Note: the PDK is modified. The flow below ran on ASAP7 with modified .lib files, in which the cells' delays, pin capacitances and power were randomly rescaled. The results are therefore not those of the original ASAP7. The other PDK files (.lef, .gds, wire RC) are unchanged.

<file path="config.mk">
export PLATFORM = asap7
export DESIGN_NAME = i2c_cfg_target
export DESIGN_NICKNAME = d
export VERILOG_FILES = /design/src/rtl/i2c_cfg_target.sv
export SDC_FILE = /design/constraint.sdc
export NUM_CORES = 1
export LEC_CHECK = 0
export BUFFER_PORTS_ARGS = -buffer_cell BUFx2_ASAP7_75t_R
export CORE_MARGIN = 1
export CORE_UTILIZATION = 35
export CORNER = WC
export CTS_CLUSTER_DIAMETER = 20
export DETAILED_ROUTE_END_ITERATION = 7
export PLACE_DENSITY_LB_ADDON = 0.2
export SLEW_MARGIN = 10
export SYNTH_ARGS = -nofsm -noshare
export SYNTH_HDL_FRONTEND = slang
export SYNTH_SLANG_ARGS = --single-unit
export WC_NLDM_LIB_FILES = /design/modified/asap7sc7p5t_AO_RVT_SS_nldm_211120.lib /design/modified/asap7sc7p5t_INVBUF_RVT_SS_nldm_220122.lib /design/modified/asap7sc7p5t_OA_RVT_SS_nldm_211120.lib /design/modified/asap7sc7p5t_SIMPLE_RVT_SS_nldm_211120.lib /design/modified/asap7sc7p5t_SEQ_RVT_SS_nldm_220123.lib
</file>
<file path="constraint.sdc">
# times in ps, capacitances in fF
create_clock -name clk -period 790 [get_ports clk]
set_input_delay 0 -clock clk [delete_from_list [all_inputs] [get_ports clk]]
set_output_delay 0 -clock clk [all_outputs]
set_load 1 [all_outputs]
</file>
<file path="src/rtl/i2c_cfg_target.sv">
// I2C target with a byte-wide register file, fabric read taps and write strobes.
// Inputs are synchronised and glitch-filtered; bus decisions lag the pads by 2+FILTER_LEN clk.
module i2c_cfg_target #(
  parameter logic [6:0] I2C_ADDR   = 7'h39,
  parameter int         NUM_REGS   = 16,
  parameter int         FILTER_LEN = 3,
  localparam int        AW         = (NUM_REGS > 1) ? $clog2(NUM_REGS) : 1
) (
  input  logic          clk,
  input  logic          reset_n,
  input  logic          scl_in,
  input  logic          sda_in,
  output logic          sda_oe,
  input  logic [AW-1:0] tap_addr,
  output logic [7:0]    tap_data,
  output logic          wr_stb,
  output logic [AW-1:0] wr_addr,
  output logic [7:0]    wr_data,
  output logic          busy
);

  localparam int CW = (FILTER_LEN > 1) ? $clog2(FILTER_LEN + 1) : 1;

  typedef enum logic [2:0] {
    S_IDLE, S_ADDR, S_ADDR_ACK, S_PTR, S_WDATA, S_RDATA, S_WAIT_STOP
  } state_t;

  // Index 0 carries SCL, index 1 carries SDA.
  logic [1:0]    s1_q, s2_q, filt_q, prev_q;
  logic [CW-1:0] fcnt_q [2];

  always_ff @(posedge clk or negedge reset_n) begin
    if (!reset_n) begin
      s1_q   <= 2'b11;
      s2_q   <= 2'b11;
      filt_q <= 2'b11;
      prev_q <= 2'b11;
      for (int i = 0; i < 2; i++) fcnt_q[i] <= '0;
    end else begin
      s1_q   <= {sda_in, scl_in};
      s2_q   <= s1_q;
      prev_q <= filt_q;
      for (int i = 0; i < 2; i++) begin
        if (s2_q[i] == filt_q[i]) begin
          fcnt_q[i] <= '0;
        end else if (fcnt_q[i] == CW'(FILTER_LEN - 1)) begin
          filt_q[i] <= s2_q[i];
          fcnt_q[i] <= '0;
        end else begin
          fcnt_q[i] <= fcnt_q[i] + CW'(1);
        end
      end
    end
  end

  logic scl_rise, scl_fall, start_det, stop_det;
  assign scl_rise  =  filt_q[0] & ~prev_q[0];
  assign scl_fall  = ~filt_q[0] &  prev_q[0];
  assign start_det =  filt_q[0] &  prev_q[0] &  prev_q[1] & ~filt_q[1];
  assign stop_det  =  filt_q[0] &  prev_q[0] & ~prev_q[1] &  filt_q[1];

  state_t        state_q;
  logic [3:0]    cnt_q;
  logic [7:0]    sr_q;
  logic          rw_q, oe_q, busy_q, stb_q;
  logic [AW-1:0] ptr_q, waddr_q;
  logic [7:0]    wdata_q;
  logic [7:0]    regs_q [NUM_REGS];

  logic [7:0]    rx_byte;
  logic [AW-1:0] ptr_d;
  assign rx_byte = {sr_q[6:0], filt_q[1]};
  assign ptr_d   = ptr_q + AW'(1);

  // cnt_q: 0..7 data bits, 8 = ninth (ACK) clock pending, 9 = ACK clock in progress.
  always_ff @(posedge clk or negedge reset_n) begin
    if (!reset_n) begin
      state_q <= S_IDLE;
      cnt_q   <= '0;
      sr_q    <= '0;
      rw_q    <= 1'b0;
      oe_q    <= 1'b0;
      busy_q  <= 1'b0;
      stb_q   <= 1'b0;
      ptr_q   <= '0;
      waddr_q <= '0;
      wdata_q <= '0;
      for (int i = 0; i < NUM_REGS; i++) regs_q[i] <= '0;
    end else begin
      stb_q <= 1'b0;
      if (stop_det) begin
        state_q <= S_IDLE;
        oe_q    <= 1'b0;
        busy_q  <= 1'b0;
        cnt_q   <= '0;
      end else if (start_det) begin
        state_q <= S_ADDR;
        oe_q    <= 1'b0;
        cnt_q   <= '0;
      end else begin
        case (state_q)
          S_ADDR, S_ADDR_ACK, S_PTR, S_WDATA: begin
            if (scl_rise && cnt_q < 4'd8) begin
              sr_q  <= rx_byte;
              cnt_q <= cnt_q + 4'd1;
              if (cnt_q == 4'd7) begin
                if (state_q == S_ADDR) begin
                  if (rx_byte[7:1] == I2C_ADDR) begin
                    state_q <= S_ADDR_ACK;
                    busy_q  <= 1'b1;
                    rw_q    <= rx_byte[0];
                  end else begin
                    state_q <= S_WAIT_STOP;
                    busy_q  <= 1'b0;
                  end
                end else if (state_q == S_PTR) begin
                  ptr_q <= rx_byte[AW-1:0];
                end else if (state_q == S_WDATA) begin
                  regs_q[ptr_q] <= rx_byte;
                  stb_q         <= 1'b1;
                  waddr_q       <= ptr_q;
                  wdata_q       <= rx_byte;
                  ptr_q         <= ptr_d;
                end
              end
            end else if (scl_fall && cnt_q == 4'd8) begin
              oe_q  <= 1'b1;
              cnt_q <= 4'd9;
            end else if (scl_fall && cnt_q == 4'd9) begin
              cnt_q <= '0;
              if (state_q == S_ADDR_ACK && rw_q) begin
                state_q <= S_RDATA;
                sr_q    <= regs_q[ptr_q];
                oe_q    <= ~regs_q[ptr_q][7];
              end else begin
                oe_q    <= 1'b0;
                state_q <= (state_q == S_ADDR_ACK) ? S_PTR : S_WDATA;
              end
            end
          end
          S_RDATA: begin
            if (scl_rise) begin
              if (cnt_q < 4'd8) begin
                cnt_q <= cnt_q + 4'd1;
              end else if (cnt_q == 4'd8) begin
                if (!filt_q[1]) begin
                  ptr_q <= ptr_d;
                  sr_q  <= regs_q[ptr_d];
                  cnt_q <= 4'd9;
                end else begin
                  state_q <= S_WAIT_STOP;
                  busy_q  <= 1'b0;
                  oe_q    <= 1'b0;
                end
              end
            end else if (scl_fall) begin
              if (cnt_q >= 4'd1 && cnt_q <= 4'd7) begin
                sr_q <= {sr_q[6:0], 1'b0};
                oe_q <= ~sr_q[6];
              end else if (cnt_q == 4'd8) begin
                oe_q <= 1'b0;
              end else if (cnt_q == 4'd9) begin
                oe_q  <= ~sr_q[7];
                cnt_q <= '0;
              end
            end
          end
          S_IDLE, S_WAIT_STOP: ;
          default: state_q <= S_IDLE;
        endcase
      end
    end
  end

  assign sda_oe   = oe_q;
  assign busy     = busy_q;
  assign wr_stb   = stb_q;
  assign wr_addr  = waddr_q;
  assign wr_data  = wdata_q;
  assign tap_data = regs_q[tap_addr];

endmodule

</file>
<file path="asap7_excerpts/config.mk">
# Excerpt of asap7/config.mk
# A value set with ?= is a default, which the design's own settings replace.
export DONT_USE_CELLS          = *x1p*_ASAP7* *xp*_ASAP7*
export DONT_USE_CELLS          += SDF* ICG*
export IO_PLACER_H             ?= M4
export IO_PLACER_V             ?= M5
export PLACE_DENSITY ?= 0.60
export MIN_ROUTING_LAYER       ?= M2
export MIN_CLK_ROUTING_LAYER   ?= M4
export MAX_ROUTING_LAYER       ?= M7
</file>
<file path="asap7_excerpts/tech.lef">
# Excerpt of asap7/lef/asap7_tech_1x_201209.lef
LAYER M2
  TYPE ROUTING ;
  DIRECTION HORIZONTAL ;
  WIDTH 0.018 ;
  PITCH 0.045 0.036 ;
END M2
LAYER M3
  TYPE ROUTING ;
  DIRECTION VERTICAL ;
  PITCH 0.036 ;
  WIDTH 0.018 ;
END M3
LAYER M4
  TYPE ROUTING ;
  DIRECTION HORIZONTAL ;
  PITCH 0.048 ;
  WIDTH 0.024 ;
END M4
LAYER M5
  TYPE ROUTING ;
  DIRECTION VERTICAL ;
  PITCH 0.048 ;
  WIDTH 0.024 ;
END M5
LAYER M6
  TYPE ROUTING ;
  DIRECTION HORIZONTAL ;
  PITCH 0.064 ;
  WIDTH 0.032 ;
END M6
LAYER M7
  TYPE ROUTING ;
  DIRECTION VERTICAL ;
  PITCH 0.064 ;
  WIDTH 0.032 ;
  TYPE ROUTING ;
  DIRECTION VERTICAL ;
END M7
# Excerpt of asap7/lef/asap7sc7p5t_28_R_1x_220121a.lef
SITE asap7sc7p5t
  CLASS CORE ;
  SIZE 0.054 BY 0.270 ;
END asap7sc7p5t
</file>
<file path="asap7_excerpts/setRC.tcl">
# Excerpt of asap7/setRC.tcl
# kohm/um and fF/um, for estimates until the routed wires are extracted.
set_layer_rc -layer M2 -resistance 4.62311E-02 -capacitance 1.84542E-01
set_layer_rc -layer M3 -resistance 3.63251E-02 -capacitance 1.53955E-01
set_layer_rc -layer M4 -resistance 2.03083E-02 -capacitance 1.89434E-01
set_layer_rc -layer M5 -resistance 1.93005E-02 -capacitance 1.71593E-01
set_layer_rc -layer M6 -resistance 1.18619E-02 -capacitance 1.76146E-01
set_layer_rc -layer M7 -resistance 1.25311E-02 -capacitance 1.47030E-01
set_wire_rc -signal -resistance 3.23151E-02 -capacitance 1.73323E-01
set_wire_rc -clock -resistance 5.13971E-02 -capacitance 1.44549E-01
</file>
<file path="asap7_excerpts/modified/cells.lib">
/* modified .lib (not the original values) */
/* An excerpt, not the whole library; the values are the modified ones that the flow read. It holds,
   for a selection of cell families, the type with the most total area after synthesis of the first
   run. Some cells of the worst setup path after synthesis of the first run are included. Delay
   tables are given for some arcs of that path, cut to the rows and columns near its slews and
   loads. Of an arc's conditions, only those that set its delay on the path are kept. The other
   tables are samples, cut to their first index points. All files have the units and conditions of
   the first. Everything else is left out. */
/* /design/modified/asap7sc7p5t_AO_RVT_SS_nldm_211120.lib (modified) */
library (asap7sc7p5t_AO_RVT_SS_nldm_211120) {
  delay_model : table_lookup;
  capacitive_load_unit (1,ff);
  leakage_power_unit : "1pW";
  time_unit : "1ps";
  voltage_unit : "1V";
  input_threshold_pct_fall : 50;
  input_threshold_pct_rise : 50;
  nom_voltage : 0.63;
  output_threshold_pct_fall : 50;
  output_threshold_pct_rise : 50;
  slew_lower_threshold_pct_fall : 10;
  slew_lower_threshold_pct_rise : 10;
  slew_upper_threshold_pct_fall : 90;
  slew_upper_threshold_pct_rise : 90;
  lu_table_template (delay_template_7x7_x1) {
    variable_1 : input_net_transition;
    variable_2 : total_output_net_capacitance;
  }
  cell (AO21x1_ASAP7_75t_R) {
    area : 0.08748;
    leakage_power () {
      value : 2425.27;
    }
    pin (Y) {
      direction : output;
      function : "(A1 * A2) + (B)";
      timing () {
        related_pin : "A1";
        timing_sense : positive_unate;
        timing_type : combinational;
        cell_rise (delay_template_7x7_x1) {
          index_1 ("5, 10");
          index_2 ("0.72, 1.44, 2.88");
          values ( \
            "19.8696, 24.0977, 31.8876", \
            "20.8864, 25.117, 32.9058" \
          );
        }
      }
    }
    pin (A1) {
      direction : input;
      capacitance : 0.524796;
    }
    pin (A2) {
      direction : input;
      capacitance : 0.538817;
    }
    pin (B) {
      direction : input;
      capacitance : 0.539724;
    }
  }
}
/* /design/modified/asap7sc7p5t_INVBUF_RVT_SS_nldm_220122.lib (modified) */
library (asap7sc7p5t_INVBUF_RVT_SS_nldm_211120) {
  lu_table_template (delay_template_7x7_x1) {
    variable_1 : input_net_transition;
    variable_2 : total_output_net_capacitance;
  }
  cell (BUFx12f_ASAP7_75t_R) {
    area : 0.26244;
    pin (Y) {
      direction : output;
      function : "A";
      timing () {
        related_pin : "A";
        timing_sense : positive_unate;
        timing_type : combinational;
        cell_fall (delay_template_7x7_x1) {
          index_1 ("20, 40");
          index_2 ("5.76, 11.52, 23.04");
          values ( \
            "32.5464, 36.4449, 42.9449", \
            "40.2138, 44.2018, 50.7432" \
          );
        }
      }
    }
    pin (A) {
      direction : input;
      capacitance : 2.39337;
    }
  }
  cell (BUFx2_ASAP7_75t_R) {
    area : 0.0729;
    leakage_power () {
      value : 2036.77;
    }
    pin (Y) {
      direction : output;
      function : "A";
    }
    pin (A) {
      direction : input;
      capacitance : 0.55715;
    }
  }
  cell (INVx1_ASAP7_75t_R) {
    area : 0.04374;
    leakage_power () {
      value : 792.017;
    }
    pin (Y) {
      direction : output;
      function : "!A";
    }
    pin (A) {
      direction : input;
      capacitance : 0.671369;
    }
  }
  cell (INVx3_ASAP7_75t_R) {
    area : 0.0729;
    pin (Y) {
      direction : output;
      function : "!A";
      timing () {
        related_pin : "A";
        timing_sense : negative_unate;
        timing_type : combinational;
        cell_fall (delay_template_7x7_x1) {
          index_1 ("10, 20, 40, 80");
          index_2 ("1.44, 2.88, 5.76");
          values ( \
            "8.99312, 11.432, 16.4511", \
            "11.8942, 15.2501, 20.4731", \
            "15.8594, 20.6885, 27.7987", \
            "21.1919, 27.8687, 38.1745" \
          );
        }
      }
    }
    pin (A) {
      direction : input;
      capacitance : 1.90492;
    }
  }
}
/* /design/modified/asap7sc7p5t_OA_RVT_SS_nldm_211120.lib (modified) */
library (asap7sc7p5t_OA_RVT_SS_nldm_211120) {
  lu_table_template (delay_template_7x7_x1) {
    variable_1 : input_net_transition;
    variable_2 : total_output_net_capacitance;
  }
  power_lut_template (power_template_7x7_x1) {
    variable_1 : input_transition_time;
    variable_2 : total_output_net_capacitance;
  }
  cell (OA21x2_ASAP7_75t_R) {
    area : 0.10206;
    leakage_power () {
      value : 3269.34;
    }
    pin (Y) {
      direction : output;
      function : "(A1 * B) + (A2 * B)";
      timing () {
        related_pin : "B";
        timing_sense : positive_unate;
        timing_type : combinational;
        when : "(A1 * !A2)";
        cell_rise (delay_template_7x7_x1) {
          index_1 ("40, 80, 160");
          index_2 ("1.44, 2.88");
          values ( \
            "39.7856, 45.5181", \
            "47.9572, 53.8568", \
            "59.8559, 66.0251" \
          );
        }
      }
      internal_power () {
        related_pin : "B";
        when : "(!A1 * A2)";
        rise_power (power_template_7x7_x1) {
          index_1 ("5, 10, 20");
          index_2 ("1.44, 2.88");
          values ( \
            "0.136277, 0.142264", \
            "0.134371, 0.140146", \
            "0.13115, 0.13638" \
          );
        }
      }
    }
    pin (A1) {
      direction : input;
      capacitance : 0.513005;
    }
    pin (A2) {
      direction : input;
      capacitance : 0.542924;
    }
    pin (B) {
      direction : input;
      capacitance : 0.531608;
    }
  }
}
/* /design/modified/asap7sc7p5t_SIMPLE_RVT_SS_nldm_211120.lib (modified) */
library (asap7sc7p5t_SIMPLE_RVT_SS_nldm_211120) {
  lu_table_template (delay_template_7x7_x1) {
    variable_1 : input_net_transition;
    variable_2 : total_output_net_capacitance;
  }
  power_lut_template (power_template_7x7_x1) {
    variable_1 : input_transition_time;
    variable_2 : total_output_net_capacitance;
  }
  cell (AND2x2_ASAP7_75t_R) {
    area : 0.08748;
    leakage_power () {
      value : 2439.14;
    }
    pin (Y) {
      direction : output;
      function : "(A * B)";
      timing () {
        related_pin : "A";
        timing_sense : positive_unate;
        timing_type : combinational;
        cell_rise (delay_template_7x7_x1) {
          index_1 ("5, 10");
          index_2 ("1.44, 2.88, 5.76");
          values ( \
            "37.3977, 44.8964, 58.1038", \
            "39.2823, 46.7772, 59.9939" \
          );
        }
      }
    }
    pin (A) {
      direction : input;
      capacitance : 0.519095;
    }
    pin (B) {
      direction : input;
      capacitance : 0.56885;
    }
  }
  cell (NAND2x1_ASAP7_75t_R) {
    area : 0.08748;
    leakage_power () {
      value : 1448.26;
    }
    pin (Y) {
      direction : output;
      function : "(!A) + (!B)";
      timing () {
        related_pin : "B";
        timing_sense : negative_unate;
        timing_type : combinational;
        cell_rise (delay_template_7x7_x1) {
          index_1 ("10, 20, 40");
          index_2 ("0.72, 1.44");
          values ( \
            "18.289, 24.7764", \
            "22.9879, 29.2388", \
            "30.2682, 38.4979" \
          );
        }
      }
      internal_power () {
        related_pin : "B";
        rise_power (power_template_7x7_x1) {
          index_1 ("5, 10");
          index_2 ("0.72, 1.44");
          values ( \
            "0.187349, 0.193209", \
            "0.179655, 0.186992" \
          );
        }
      }
    }
    pin (A) {
      direction : input;
      capacitance : 1.20237;
    }
    pin (B) {
      direction : input;
      capacitance : 1.20178;
    }
  }
  cell (NOR2x1_ASAP7_75t_R) {
    area : 0.08748;
    leakage_power () {
      value : 1149.65;
    }
    pin (Y) {
      direction : output;
      function : "(!A * !B)";
      timing () {
        related_pin : "A";
        timing_sense : negative_unate;
        timing_type : combinational;
        cell_rise (delay_template_7x7_x1) {
          index_1 ("5, 10");
          index_2 ("0.72, 1.44, 2.88");
          values ( \
            "11.2952, 15.0618, 22.5127", \
            "12.6172, 16.4117, 23.8933" \
          );
        }
      }
    }
    pin (A) {
      direction : input;
      capacitance : 1.14705;
    }
    pin (B) {
      direction : input;
      capacitance : 1.1659;
    }
  }
  cell (OR3x1_ASAP7_75t_R) {
    area : 0.08748;
    leakage_power () {
      value : 1045.51;
    }
    pin (Y) {
      direction : output;
      function : "(A) + (B) + (C)";
      timing () {
        related_pin : "C";
        timing_sense : positive_unate;
        timing_type : combinational;
        cell_fall (delay_template_7x7_x1) {
          index_1 ("10, 20");
          index_2 ("2.88, 5.76");
          values ( \
            "50.6206, 63.9408", \
            "52.3217, 65.6352" \
          );
        }
      }
    }
    pin (A) {
      direction : input;
      capacitance : 0.626064;
    }
    pin (B) {
      direction : input;
      capacitance : 0.582429;
    }
    pin (C) {
      direction : input;
      capacitance : 0.583023;
    }
  }
  cell (TIEHIx1_ASAP7_75t_R) {
    area : 0.04374;
    leakage_power () {
      value : 1.41065;
    }
    pin (H) {
      direction : output;
      function : "1";
    }
  }
  cell (XNOR2x2_ASAP7_75t_R) {
    area : 0.16038;
    leakage_power () {
      value : 2722.37;
    }
    pin (Y) {
      direction : output;
      function : "(A * B) + (!A * !B)";
      timing () {
        related_pin : "A";
        timing_sense : positive_unate;
        timing_type : combinational;
        when : "B";
        cell_rise (delay_template_7x7_x1) {
          index_1 ("5, 10, 20");
          index_2 ("1.44, 2.88, 5.76");
          values ( \
            "41.5714, 49.2434, 62.4993", \
            "43.2967, 50.9714, 64.2286", \
            "46.697, 54.3576, 67.619" \
          );
        }
      }
    }
    pin (A) {
      direction : input;
      capacitance : 1.05556;
    }
    pin (B) {
      direction : input;
      capacitance : 1.00479;
    }
  }
}
/* /design/modified/asap7sc7p5t_SEQ_RVT_SS_nldm_220123.lib (modified) */
library (asap7sc7p5t_SEQ_RVT_SS_nldm_220123) {
  lu_table_template (delay_template_7x7) {
    variable_1 : input_net_transition;
    variable_2 : total_output_net_capacitance;
  }
  power_lut_template (passive_power_template_7x1) {
    variable_1 : input_transition_time;
  }
  cell (DFFASRHQNx1_ASAP7_75t_R) {
    area : 0.37908;
    leakage_power () {
      value : 3363.69;
    }
    pin (QN) {
      direction : output;
      function : "IQN";
      timing () {
        related_pin : "CLK";
        timing_sense : non_unate;
        timing_type : rising_edge;
        cell_rise (delay_template_7x7) {
          index_1 ("5, 10");
          index_2 ("0.72, 1.44, 2.88");
          values ( \
            "82.1981, 91.0607, 105.757", \
            "84.2059, 93.0845, 107.776" \
          );
        }
      }
    }
    pin (CLK) {
      direction : input;
      capacitance : 0.407943;
      internal_power () {
        when : "(!D * !RESETN * !SETN * !QN)";
        rise_power (passive_power_template_7x1) {
          index_1 ("5, 10");
          values ( \
            "0.161324, 0.160129" \
          );
        }
      }
    }
    pin (D) {
      direction : input;
      capacitance : 0.496142;
    }
    pin (RESETN) {
      direction : input;
      capacitance : 0.661783;
    }
    pin (SETN) {
      direction : input;
      capacitance : 0.964825;
    }
    ff (IQN,IQNN) {
      clear : "!SETN";
      clocked_on : "CLK";
      next_state : "!D";
      preset : "!RESETN";
    }
  }
}
</file>
(results with the modified .lib)
Word level (Yosys, flattened, before mapping)
Cells that the tools add are included.
{ "totals": {"register_bits": 175, "in_bits": 8, "out_inout_bits": 23, "wordCells": 246} }
{ "op_classes": {"addsub": 4, "order_cmp": 7, "n_eq_ne": 60, "n_mux": 97, "bitwise_logic": 23, "n_reduce_logical": 22} }
{ "ops": {"columns": ["operator", "count"], "rows": [
  ["2-to-1 mux 8 bit", 17],
  ["bitwise mux 128 bit", 1],
  ["binary-select mux 8 bit (select 4 bit)", 3],
  ["2-to-1 mux 4 bit", 22],
  ["inequality test 5 bit, second input constant", 12],
  ["inequality test 3 bit, second input constant", 17],
  ["2-to-1 mux 3 bit", 14],
  ["demux 8 bit (select 4 bit)", 1],
  ["2-to-1 mux 1 bit", 29],
  ["inequality test 6 bit, second input constant", 4],
  ["AND reduction 8 bit", 3],
  ["AND reduction 11 bit", 2],
  ["inequality test 4 bit, second input constant", 5],
  ["AND reduction 9 bit", 2],
  ["one-hot mux 4 bit (2 select lines)", 2],
  ["one-hot mux 8 bit (2 select lines)", 1],
  [">= comparator 5 bit, second input constant", 3],
  ["inverter 4 -> 5 bit", 3],
  ["inequality test 2 bit, second input constant", 7],
  ["inverter 1 bit", 13],
  ["== test 3 bit, second input constant", 3],
  ["one-hot mux 3 bit (3 select lines)", 1],
  ["adder 4 x 1 -> 4 bit, second input constant", 2],
  ["== test 4 bit, second input constant", 2],
  ["other kinds (24)", 44]
]} }

Logic depth before layout (Yosys ltp)
Gate-level depths: netlist of the first run.
{ "logic_depth": {"ltp_word": 12, "ltp_mapped": 11, "depth_no_buf": 7} }

Worst setup path before layout of the first run
OpenSTA, ideal clock, no wires.
{ "synth_timing": {"kind": "register -> register", "startpoint": "register prev_q[0]", "endpoint": "register regs_q[117] in the netlist's numbering", "setup_ps": 37.7, "t_arrival_ps": 512.8, "required_ps": 752.3, "slack_ps": 239.5, "stages_incl_launch_ff": 12, "period_less_slack_ps": 550.5, "cell_sequence": "DFFASRHQNx1 -> BUFx6f -> INVx3 -> OR3x1 -> OR2x2 -> OR3x2 -> BUFx6f -> OR3x1 -> BUFx6f -> BUFx12f -> NAND2x1 -> OA21x2"} }
{ "synth_between": {"elab_chain_len": 5} }
{ "synth_lines": {"columns": ["item", "line", "text"], "rows": [
  ["start: declaration", "29", "logic [1:0] s1_q, s2_q, filt_q, prev_q;"],
  ["start signal: assignment", "42", "prev_q <= filt_q;"],
  ["AND 1 bit", "59, 60", null],
  ["AND 1 bit, on equally long branches (2 in a row)", "60, 59", null],
  ["inverter 1 bit (no source line)", null, null],
  ["AND reduction 8 bit (no source line) (*)", null, null],
  ["end signal: indexed assignment", "119", "regs_q[ptr_q] <= rx_byte;"],
  ["end: declaration", "68", "logic [7:0] regs_q [NUM_REGS];"]
]} }
Every way passes the cells marked *; elsewhere a longest branch is shown, timed or not.
A chain may end at the register's enable or synchronous reset.

Final worst setup path of the first run
{ "layout_timing": {"startpoint": "register ptr_q[1]", "endpoint": "register sr_q[6]"} }
{ "layout_between": {"elab_chain_len": 10} }
{ "layout_lines": {"columns": ["item", "line", "text"], "rows": [
  ["start: declaration", "66", "logic [AW-1:0] ptr_q, waddr_q;"],
  ["start signal: assignment", "117", "ptr_q <= rx_byte[AW-1:0];"],
  ["start signal: assignment", "123", "ptr_q <= ptr_d;"],
  ["start signal: assignment", "147", "ptr_q <= ptr_d;"],
  ["adder 4 x 1 -> 4 bit", "73", "assign ptr_d = ptr_q + AW'(1);"],
  ["inverter 4 -> 5 bit (not written as such)", "148", "sr_q <= regs_q[ptr_d];"],
  ["binary-select mux 8 bit (select 4 bit)", "148", null],
  ["2-to-1 mux 8 bit (not written as such) (2 in a row)", "148", null],
  ["2-to-1 mux 8 bit", "146", "if (!filt_q[1]) begin"],
  ["2-to-1 mux 8 bit", "145", "end else if (cnt_q == 4'd8) begin"],
  ["2-to-1 mux 8 bit", "143", "if (cnt_q < 4'd8) begin"],
  ["2-to-1 mux 8 bit", "142", "if (scl_rise) begin"],
  ["one-hot mux 8 bit (2 select lines) (*)", "101", "case (state_q)"],
  ["end signal: assignment", "104", "sr_q <= rx_byte;"],
  ["end signal: assignment", "148", null],
  ["end signal: assignment", "158", "sr_q <= {sr_q[6:0], 1'b0};"],
  ["end: declaration", "64", "logic [7:0] sr_q;"]
]} }
Every way passes the cells marked *; elsewhere a longest branch is shown, timed or not. The select of a mux whose other input is x is not followed.

Use of the excerpt's cells after synthesis of the first run
{ "synth_cells_by_type": {"columns": ["lib_cell", "count", "total_area_um2"], "rows": [
  ["DFFASRHQNx1", 175, 66.339],
  ["NAND2x1", 268, 23.445],
  ["OA21x2", 182, 18.575],
  ["AO21x1", 96, 8.398],
  ["BUFx2", 85, 6.196],
  ["INVx1", 133, 5.817],
  ["OR3x1", 66, 5.774],
  ["AND2x2", 45, 3.937],
  ["NOR2x1", 36, 3.149],
  ["BUFx12f", 9, 2.362],
  ["XNOR2x2", 6, 0.962],
  ["INVx3", 1, 0.073],
  ["TIEHIx1", 1, 0.044],
  ["other types (26)", 312, 37.077],
  ["all cells", 1415, 182.148]
]} }

Worst setup path after synthesis of the first run, arc by arc
OpenSTA, ideal clock, no wires.
{ "synth_launch": {"kind": "register -> register", "launch_clk_at_ps": 0.0} }
{ "synth_path_arcs": {"columns": ["lib_cell", "pins", "edges", "in_slew_ps", "fanout", "output_load_fF", "arc_delay_ps"], "rows": [
  ["DFFASRHQNx1", "CLK -> QN", "rise -> rise", 0.0, 1, 1.23, 86.5],
  ["BUFx6f", "A -> Y", "rise -> rise", 41.7, 7, 6.29, 41.9],
  ["INVx3", "A -> Y", "rise -> fall", 24.5, 6, 3.17, 17.0],
  ["OR3x1", "C -> Y", "fall -> fall", 17.4, 4, 3.04, 52.6],
  ["OR2x2", "B -> Y", "fall -> fall", 35.6, 2, 1.11, 36.5],
  ["OR3x2", "B -> Y", "fall -> fall", 13.9, 8, 5.41, 60.5],
  ["BUFx6f", "A -> Y", "fall -> fall", 37.3, 10, 6.91, 44.0],
  ["OR3x1", "A -> Y", "fall -> fall", 21.7, 1, 1.23, 40.9],
  ["BUFx6f", "A -> Y", "fall -> fall", 22.1, 7, 9.60, 41.1],
  ["BUFx12f", "A -> Y", "fall -> fall", 26.2, 10, 6.74, 35.6],
  ["NAND2x1", "B -> Y", "fall -> rise", 15.6, 1, 0.53, 19.2],
  ["OA21x2", "B -> Y", "rise -> rise", 44.1, 1, 0.50, 36.9]
]} }
{ "synth_path_end": {"t_arrival_ps": 512.8, "required_ps": 752.3, "slack_ps": 239.5} }

(results with the modified .lib)
==> metrics.csv, run 1 <==
metric,value,unit
first-pass GRT wire length,7207,um
area share of xor/xnor cells in the synthesized design,0.7924,%
final setup violation count,0,
unrepaired setup endpoints after global routing,no,
relative max-transition margin,15.37,%
critical path type,reg -> reg,
final setup slack of the worst path,77.80,ps
routability congestion estimate,0.5886,
"leading cell types in the layout, fill and taps excluded","NAND2x1, OA21x2, DFFASRHQNx1, TIEHIx1, OA211x2",
antenna diode count,0,
Required @ worst endpoint,883,ps
register bit count reported by yosys,175,
Worst-path clk slew,24,ps
cts bufs inserted,17,
Worst R2R Setup Slack,78,ps
Skew-Pair Late Insertion Delay,148,ps
cell count of the worst hold path,6,
M4 wire len,476,um
final HPWL from detailed placement,3305,um
startpoint class of the critical path,flip-flop,
Initial Util,35.33,%
share of the core filled with cells in the final layout,38.28,%
main combinational cell family by area after synthesis,compound AO/OA/AOI/OAI gates,
endpoint with the worst hold slack,s1_q[0]$_DFF_PN1_,
count of cells along the worst register-to-register path,9,
buffer cell driving the clock tree root,BUFx8,
multi-input combinational cell area,97.58,sq um
number of buffers on the longest clock path,2,
synth warn,1,
count of hold buffers inserted by post-cts repair,17,
reg-to-reg critical path startpoint,ptr_q[1]$_DFFE_PN0P_,
outcome,completed,
gate count of the mapped netlist,1415,
via count,13947,
Syn-to-layout area delta,8.373,%
Netlist Area Pre-Place,182.1,sq um
Adder-Cell Fraction of Synth Area,0,%
routed length per instance,2.852,um
I/O pin total,31,
Leakage Power,2619,nW
Routed Antenna Nets,0,
CP max FO,78,
class of the worst hold path,in -> reg,
part of the cycle the worst path needs,90.15,%
count of port buffers added during placement,30,
standard cell core area,515.6,sq um
Placement Setup Slack,133.0,ps
number of pins exceeding their max-slew limit in the final report,0,
number of DRC violations after detailed-routing iteration 0,352,
worst hold path startpoint,scl_in,
Worst Skew,19.97,ps
count of maximum capacitance violations,0,
"most common cell after layout, fill and taps aside",NAND2x1,
DP Area,187.7,sq um
maximum number of pins on one net before global-route repair,87,
clock sink count,175,
Power Dens Cells,4596,mW/mm^2
Initial DRT Pass Iterations,4,
ratio of routed vias to standard cells,7.993,
portion of the post-synthesis area used by sequential elements,36.42,%
Post-Syn Area per Cell,0.1287,sq um
site row count,84,
area taken by flip-flops and latches,66.34,sq um
clock tree from TritonCTS,done,
H-tree Lvls,4,
total congestion overflow,0,
"Non-Filler Cell Area, Final",197.4,sq um
residual DRC count,0,
simple logic cell fraction of the synthesized area,23.51,%
category of the worst setup path capture point,flip-flop,
Achievable Freq,1.404,GHz
Total Power Consumption,0.9073,mW
buffers inserted during post-CTS setup optimization,0,
final layout net count,1572,
horizontal die dimension,24.81,um
distinct cell type count after synthesis,39,
Total Neg Setup Slack,0,ps
sum of routed wire length over all layers,4977,um
die outline height,24.81,um
Detail Route M3 WL,2430,um
overall global routing resource usage,9.749,%
via count of the first global-routing pass,11681,
peak supply drop,1.910,mV
slew at the pin closest to its max-slew limit,270.8,ps
final period demand of the worst path,712.2,ps
DIE AREA,615.6,sq um
worst endpoint data arrival time,805,ps
area fraction in compound gates after synthesis,29.27,%
length of routed wiring on M2,1982,um
number of hold violations in the final report,0,
ratio of cells with drive above 1 in the final layout,32.02,%
filler instances,2579,
worst reg2reg endpoint,sr_q[6]$_DFFE_PN0P_,
flip-flops by register name, indices dropped and copies added (netlist names), 3 cells and up:
register / count
ptr_q: 4
wr_data: 8
state_q: 3
sr_q: 8
regs_q: 128
cnt_q: 4
fcnt_q: 4
wr_addr: 4
cell usage after synthesis, drive strengths merged:
cell,count,area (sq um)
INV,137,6.065
OR4,11,1.123
AOI22,6,0.8748
AND4,11,1.123
AND2,45,3.937
OR3,67,5.876
AO32,10,1.166
NOR3,3,0.4811
OA211,134,15.63
OAI22,1,0.1458
NAND2,268,23.44
AOI221,1,0.2041
NAND3,3,0.4811
DFFASRHQN,175,66.34
NOR2,36,3.149
OR5,4,0.4666
BUF,126,12.12
OA21,182,18.57
AO211,1,0.2333
AO21,96,8.398
TIEHI,1,0.04374
OR2,5,0.4374
AO221,21,3.062
AND5,1,0.1166
XNOR2,6,0.9623
AO22,1,0.1312
AND3,25,2.187
AOI211,10,1.750
XOR2,3,0.4811
OAI21,6,0.6998
AOI21,11,1.283
OA22,8,1.166
area by class of cell:
cell class              instances  share of cell area [%]
clock inverters                 7                  0.3028
flip-flops and latches        175                   33.61
inverters                     137                   3.095
well taps                     168                   2.482
tie cells                     175                   3.878
repair buffers                 82                   3.634
clock buffers                  25                   3.567
multi-input cells             976                   49.43
worst max path at each step:
stage	startpoint	endpoint	slack [ps]	cells past startpoint
floorplan	prev_q[0]$_DFF_PN1_	regs_q[117]$_DFFE_PN0P_	240	11
global placement	state_q[1]$_DFFE_PN0P_	sr_q[4]$_DFFE_PN0P_	123	7
detailed placement	state_q[1]$_DFFE_PN0P_	sr_q[4]$_DFFE_PN0P_	133	7
CTS	state_q[1]$_DFFE_PN0P_	sr_q[5]$_DFFE_PN0P_	120	6
global route	ptr_q[1]$_DFFE_PN0P_	sr_q[0]$_DFFE_PN0P_	69	9
finish	ptr_q[1]$_DFFE_PN0P_	sr_q[6]$_DFFE_PN0P_	78	9
cells by family after synthesis:
| kind of cell | after synthesis |
|---|---|
| xor+xnor | 9 |
| simple gates | 479 |
| buf+inv | 263 |
| other cells | 1 |
| compound gates | 488 |
| flops | 175 |
power by group:
| part | internal (mW) | switching (mW) |
|---|---|---|
| Sequential | 0.116 | 0.0299 |
| Combinational | 0.208 | 0.339 |
| Clock | 0.123 | 0.0901 |
layer usage:
metal  up-vias  share of wire (%)  global-route usage [%]
M6           0                  0                       0
M4          70                9.6                   3.165
M7           -                  0                       0
M1        4985                  -                       -
M5           0                1.7                   2.021
M3         806                 49                   19.43
M2        8086                 40                   22.94
critical path, stage by stage, from the launching register on:
cell and delay (ps):
DFFASRHQNx1 144, BUFx10 87, BUFx2 125, NAND2x1 54, OA21x2 43, AO21x1 24
AND2x2 37, AO21x1 29, AOI211x1 37, AOI22x1 23
per-stage QoR:
step | hold WS (ps) | instances
4_1_cts | 2.712 | 1742
6_report | 11.05 | 1745
3_3_place_gp | 8.953 | 1693
2_1_floorplan | -46.70 | 1589
3_5_place_dp | 8.462 | 1693
5_1_grt | 2.709 | 1745
(Power assumes the default switching activity.)
==> inputs of run 2 (changes only) <==
Settings changed: BUFFER_PORTS_ARGS -buffer_cell BUFx2_ASAP7_75t_R to unset, DONT_BUFFER_PORTS set to 1.
(results with the modified .lib)
==> metrics.csv, run 2 (synthesis results as in run 1) <==
metric,value,unit,change
outcome,completed,,unchanged
standard cell core area,515.6,sq um,unchanged
final layout net count,1536,,"was 1,572"
count of hold buffers inserted by post-cts repair,18,,was 17
worst hold path startpoint,scl_in,,unchanged
clock tree from TritonCTS,done,,unchanged
maximum number of pins on one net before global-route repair,168,,was 87
class of the worst hold path,in -> reg,,unchanged
cell count of the worst hold path,6,,unchanged
routability congestion estimate,0.6073,,was 0.5886
Total Neg Setup Slack,0,ps,unchanged
number of hold violations in the final report,0,,unchanged
final setup violation count,0,,unchanged
Leakage Power,2560,nW,was 2619 nW
register containing the most flip-flops in the final layout,regs_q,,unchanged
final HPWL from detailed placement,3282,um,was 3305 um
part of the cycle the worst path needs,85.69,%,was 90.15%
"most common cell after layout, fill and taps aside",NAND2x1,,unchanged
reg-to-reg critical path startpoint,ptr_q[1]$_DFFE_PN0P_,,unchanged
number of buffers on the longest clock path,2,,unchanged
slew at the pin closest to its max-slew limit,281.3,ps,was 270.8 ps
antenna diode count,0,,unchanged
Placement Setup Slack,131.2,ps,was 133.0 ps
cts bufs inserted,17,,unchanged
Worst-path clk slew,23,ps,was 24 ps
"number of standard cells in the layout, taps in and fillers out",1709,,"was 1,745"
site row count,84,,unchanged
startpoint class of the critical path,flip-flop,,unchanged
unrepaired setup endpoints after global routing,no,,unchanged
clock sink count,175,,unchanged
Achievable Freq,1.477,GHz,was 1.404 GHz
H-tree Lvls,4,,unchanged
total congestion overflow,0,,unchanged
category of the worst setup path capture point,flip-flop,,unchanged
buffer cell driving the clock tree root,BUFx8,,unchanged
count of maximum capacitance violations,0,,unchanged
Power Dens Cells,4613,mW/mm^2,was 4596 mW/mm^2
Required @ worst endpoint,892,ps,was 883 ps
die outline height,24.81,um,unchanged
worst endpoint data arrival time,779,ps,was 805 ps
Worst Skew,10.54,ps,was 19.97 ps
via count of the first global-routing pass,11556,,"was 11,681"
Skew-Pair Late Insertion Delay,141,ps,was 148 ps
CP max FO,43,,was 78
max FFs per register,128,,unchanged
ratio of cells with drive above 1 in the final layout,30.43,%,was 32.02%
Worst R2R Setup Slack,113,ps,was 78 ps
Routed Antenna Nets,0,,unchanged
"leading cell types in the layout, fill and taps excluded","NAND2x1, OA21x2, DFFASRHQNx1, TIEHIx1, OA211x2",,unchanged
via count,13942,,"was 13,947"
overall global routing resource usage,9.735,%,was 9.749%
number of cells after detailed placement,1655,,"was 1,693"
count of cells along the worst register-to-register path,5,,was 9
final period demand of the worst path,677.0,ps,was 712.2 ps
buffers inserted during post-CTS setup optimization,0,,unchanged
endpoint with the worst hold slack,s1_q[0]$_DFF_PN1_,,unchanged
DIE AREA,615.6,sq um,unchanged
count of port buffers added during placement,0,,was 30
ratio of routed vias to standard cells,8.158,,was 7.993
peak supply drop,1.681,mV,was 1.910 mV
residual DRC count,0,,unchanged
number of DRC violations after detailed-routing iteration 0,335,,was 352
Initial DRT Pass Iterations,4,,unchanged
routed length per instance,2.920,um,was 2.852 um
Syn-to-layout area delta,6.972,%,was 8.373%
filler instances,2583,,"was 2,579"
Initial Util,35.33,%,unchanged
number of pins exceeding their max-slew limit in the final report,0,,unchanged
I/O pin total,31,,unchanged
critical path type,reg -> reg,,unchanged
final setup slack of the worst path,113.0,ps,was 77.80 ps
sum of routed wire length over all layers,4990,um,was 4977 um
relative max-transition margin,12.10,%,was 15.37%
horizontal die dimension,24.81,um,unchanged
worst reg2reg endpoint,regs_q[26]$_DFFE_PN0P_,,was sr_q[6]$_DFFE_PN0P_
first-pass GRT wire length,7179,um,was 7207 um
-- run 2: changes by cell type in the layout (fill, tap and decap cells not counted) --
cell	delta
BUFx3	-1
BUFx2	-32
BUFx5	+1
BUFx6f	+1
INVx3	-1
BUFx24	+1
BUFx8	-3
BUFx4f	-2
-- run 2: final cells by class --
class                   instances  area [sq um]  area share (%)
flip-flops and latches        175         66.34           34.05
clock buffers                  26         7.159           3.674
clock inverters                 6        0.5249          0.2694
multi-input cells             976         97.58           50.08
inverters                     137         6.109           3.135
repair buffers                 46         4.578           2.350
well taps                     168         4.899           2.514
tie cells                     175         7.655           3.928
-- run 2: how the worst max path moves through the flow --
| stage | from | slack, ps | endpoint |
|---|---|---|---|
| after global routing | ptr_q[1]$_DFFE_PN0P_ | 94 | regs_q[26]$_DFFE_PN0P_ |
| final | ptr_q[1]$_DFFE_PN0P_ | 113 | regs_q[26]$_DFFE_PN0P_ |
| after CTS | state_q[1]$_DFFE_PN0P_ | 120 | sr_q[5]$_DFFE_PN0P_ |
| after detailed placement | ptr_q[1]$_DFFE_PN0P_ | 131 | regs_q[26]$_DFFE_PN0P_ |
| after floorplan | prev_q[0]$_DFF_PN1_ | 240 | regs_q[117]$_DFFE_PN0P_ |
| after global placement | state_q[1]$_DFFE_PN0P_ | 127 | sr_q[5]$_DFFE_PN0P_ |
-- run 2: power by group --
part / total (mW) / internal (mW) / switching (mW)
Clock: 0.215 / 0.123 / 0.0910
Combinational: 0.538 / 0.206 / 0.330
Sequential: 0.146 / 0.116 / 0.0299
-- run 2: critical path, stage by stage, from the launching register on --
cell and delay [ps]:
DFFASRHQNx1 141, BUFx5 117, NAND2x1 127, OR4x1 141, NAND2x1 57, OA21x2 42
-- run 2: per-stage QoR --
step                hold slack [ps]  total power, mW  utilization (%)  cell area, sq um
floorplan                    -46.70           0.5919                -             189.8
global placement             -25.21           0.6724            35.80             184.6
detailed placement           -25.62           0.6723            35.80             184.6
CTS                           2.483           0.8959            37.59             193.8
global route                  3.267           0.9323            37.79             194.8
finish                        12.09           0.8988            37.79             194.8
-- run 2: layer usage --
metal,track usage [%],vias to the layer above,wire length [um]
M7,0,-,0
M4,2.705,77,518
M6,0,0,0
M3,19.16,933,2404
M5,2.343,0,99
M1,-,4913,-
M2,23.33,8019,1967
==> inputs of run 3 (changes only) <==
Settings changed: PLACE_DENSITY set to 0.58, PLACE_DENSITY_LB_ADDON 0.2 to unset.
(results with the modified .lib)
==> metrics.csv, run 3 (synthesis results as in run 1) <==
metric,value,unit,change
outcome,completed,,unchanged
number of DRC violations after detailed-routing iteration 0,470,,was 335
antenna diode count,0,,unchanged
count of cells along the worst register-to-register path,8,,was 5
Worst-path clk slew,24,ps,was 23 ps
clock tree from TritonCTS,done,,unchanged
number of pins exceeding their max-slew limit in the final report,0,,unchanged
register containing the most flip-flops in the final layout,regs_q,,unchanged
final HPWL from detailed placement,3281,um,was 3282 um
"Largest delay share family, worst path",simple AND/OR/NAND/NOR gates,,unchanged
Leakage Power,2565,nW,was 2560 nW
ratio of routed vias to standard cells,8.212,,was 8.158
relative max-transition margin,20.06,%,was 12.10%
"most common cell after layout, fill and taps aside",NAND2x1,,unchanged
slew at the pin closest to its max-slew limit,255.8,ps,was 281.3 ps
Syn-to-layout area delta,7.588,%,was 6.972%
Total Neg Setup Slack,0,ps,unchanged
via count of the first global-routing pass,11750,,"was 11,556"
CP max FO,62,,was 43
Skew-Pair Late Insertion Delay,143,ps,was 141 ps
final period demand of the worst path,670.2,ps,was 677.0 ps
overall global routing resource usage,9.653,%,was 9.735%
number of buffers on the longest clock path,2,,unchanged
critical path depth in cells,8,,was 5
routed length per instance,2.871,um,was 2.920 um
"leading cell types in the layout, fill and taps excluded","NAND2x1, OA21x2, DFFASRHQNx1, TIEHIx1, OA211x2",,unchanged
die outline height,24.81,um,unchanged
total congestion overflow,0,,unchanged
startpoint class of the critical path,flip-flop,,unchanged
cts bufs inserted,17,,unchanged
Worst Skew,11.26,ps,was 10.54 ps
final layout net count,1539,,"was 1,536"
class of the worst hold path,in -> async,,was in -> reg
peak supply drop,2.520,mV,was 1.681 mV
Routed Antenna Nets,0,,unchanged
Worst R2R Setup Slack,120,ps,was 113 ps
critical path type,reg -> reg,,unchanged
Worst Setup SP,ptr_q[1]$_DFFE_PN0P_,,unchanged
count of maximum capacitance violations,0,,unchanged
longest individual stage delay on the worst path,153,ps,was 141 ps
Initial Util,35.33,%,unchanged
buffer cell driving the clock tree root,BUFx8,,unchanged
ratio of cells with drive above 1 in the final layout,30.57,%,was 30.43%
Initial DRT Pass Iterations,5,,was 4
routability congestion estimate,0.6220,,was 0.6073
worst endpoint data arrival time,776,ps,was 779 ps
clock sink count,175,,unchanged
unrepaired setup endpoints after global routing,no,,unchanged
worst reg2reg endpoint,sda_oe$_DFFE_PN0P_,,was regs_q[26]$_DFFE_PN0P_
"number of standard cells in the layout, taps in and fillers out",1712,,"was 1,709"
standard cell core area,515.6,sq um,unchanged
Crit path buffers/inverters,1,,unchanged
I/O pin total,31,,unchanged
category of the worst setup path capture point,flip-flop,,unchanged
area taken by flip-flops and latches,66.34,sq um,unchanged
count of port buffers added during placement,0,,unchanged
filler instances,2520,,"was 2,583"
residual DRC count,0,,unchanged
final setup violation count,0,,unchanged
number of cells after detailed placement,1659,,"was 1,655"
sum of routed wire length over all layers,4915,um,was 4990 um
end point of the critical path,sda_oe$_DFFE_PN0P_,,was regs_q[26]$_DFFE_PN0P_
H-tree Lvls,4,,unchanged
critical-path cell list,BUFx5 -> AND2x2 -> AO21x1 -> OR3x1 -> AND4x1 -> OR3x1 -> AO221x1 -> AO21x1,,was BUFx5 -> NAND2x1 -> OR4x1 -> NAND2x1 -> OA21x2
number of hold violations in the final report,0,,unchanged
cell with the largest stage delay on the worst path,DFFASRHQNx1,,unchanged
Power Dens Cells,4634,mW/mm^2,was 4613 mW/mm^2
DIE AREA,615.6,sq um,unchanged
via count,14059,,"was 13,942"
max FFs per register,128,,unchanged
part of the cycle the worst path needs,84.84,%,was 85.69%
reg-to-reg critical path startpoint,ptr_q[1]$_DFFE_PN0P_,,unchanged
Achievable Freq,1.492,GHz,was 1.477 GHz
first-pass GRT wire length,7196,um,was 7179 um
multi-input combinational cell area,97.58,sq um,unchanged
site row count,84,,unchanged
horizontal die dimension,24.81,um,unchanged
Required @ worst endpoint,896,ps,was 892 ps
maximum number of pins on one net before global-route repair,168,,unchanged
## run 3: cell types whose count changed in the layout (fill, tap and decap cells not counted), sizes merged
cell,delta
BUF,-3
INV,+2
CKINVDC,+4
## run 3: where the power goes
part | leakage (nW) | internal [mW] | total [mW] | switching [mW]
registers | 278 | 0.115 | 0.148 | 0.0318
clock network | 181 | 0.121 | 0.221 | 0.0998
logic | 2110 | 0.207 | 0.539 | 0.331
total | 2560 | 0.443 | 0.908 | 0.462
## run 3: worst min path at each step
stage	startpoint	to	slack [ps]	cells past startpoint
after floorplan	reset_n	filt_q[0]$_DFFE_PN1P_	-47	0
after global placement	sda_in	s1_q[1]$_DFF_PN1_	-20	0
after detailed placement	sda_in	s1_q[1]$_DFF_PN1_	-20	0
after CTS	scl_in	s1_q[0]$_DFF_PN1_	3	6
after global routing	scl_in	s1_q[0]$_DFF_PN1_	1	6
final	reset_n	regs_q[69]$_DFFE_PN0P_	6	6
## run 3: per-layer routing
metal	up-vias	GRT usage (%)	routed length, um
M7	-	0	1
M6	2	0	1
M5	6	2.192	107
M4	110	3.215	532
M3	974	19.07	2411
M2	8048	22.67	1860
M1	4919	-	-
## run 3: final cells by class
cell class,count,share of cell area [%]
flip-flops and latches,175,33.85
well taps,168,2.500
inverters,137,3.117
clock buffers,20,3.378
clock inverters,12,1.042
multi-input cells,976,49.80
tie cells,175,3.906
repair buffers,49,2.411
## run 3: what timing repair did
item                      CTS  global route
hold endpoints to repair  177             0
hold buffers               19             0
setup buffers               0             0
## run 3: metrics by stage
stage / setup slack [ps] / total power, mW / utilization (%) / hold slack, ps / cell area, sq um
after global placement: 151.9 / 0.6702 / 35.84 / -20.42 / 184.8
after floorplan: 239.5 / 0.5919 / - / -46.70 / 189.8
after global routing: 116.3 / 0.9399 / 38.01 / 1.095 / 196.0
after CTS: 136.1 / 0.8996 / 37.83 / 2.912 / 195.1
final: 119.8 / 0.9082 / 38.01 / 5.623 / 196.0
after detailed placement: 146.4 / 0.6712 / 35.84 / -20.42 / 184.8
## run 3: worst reg2reg max path, stage by stage (launching register included)
cell and delay (ps):
DFFASRHQNx1 153, BUFx5 137, AND2x2 132, AO21x1 28, OR3x1 25, AND4x1 67, OR3x1 37, AO221x1 36
AO21x1 21
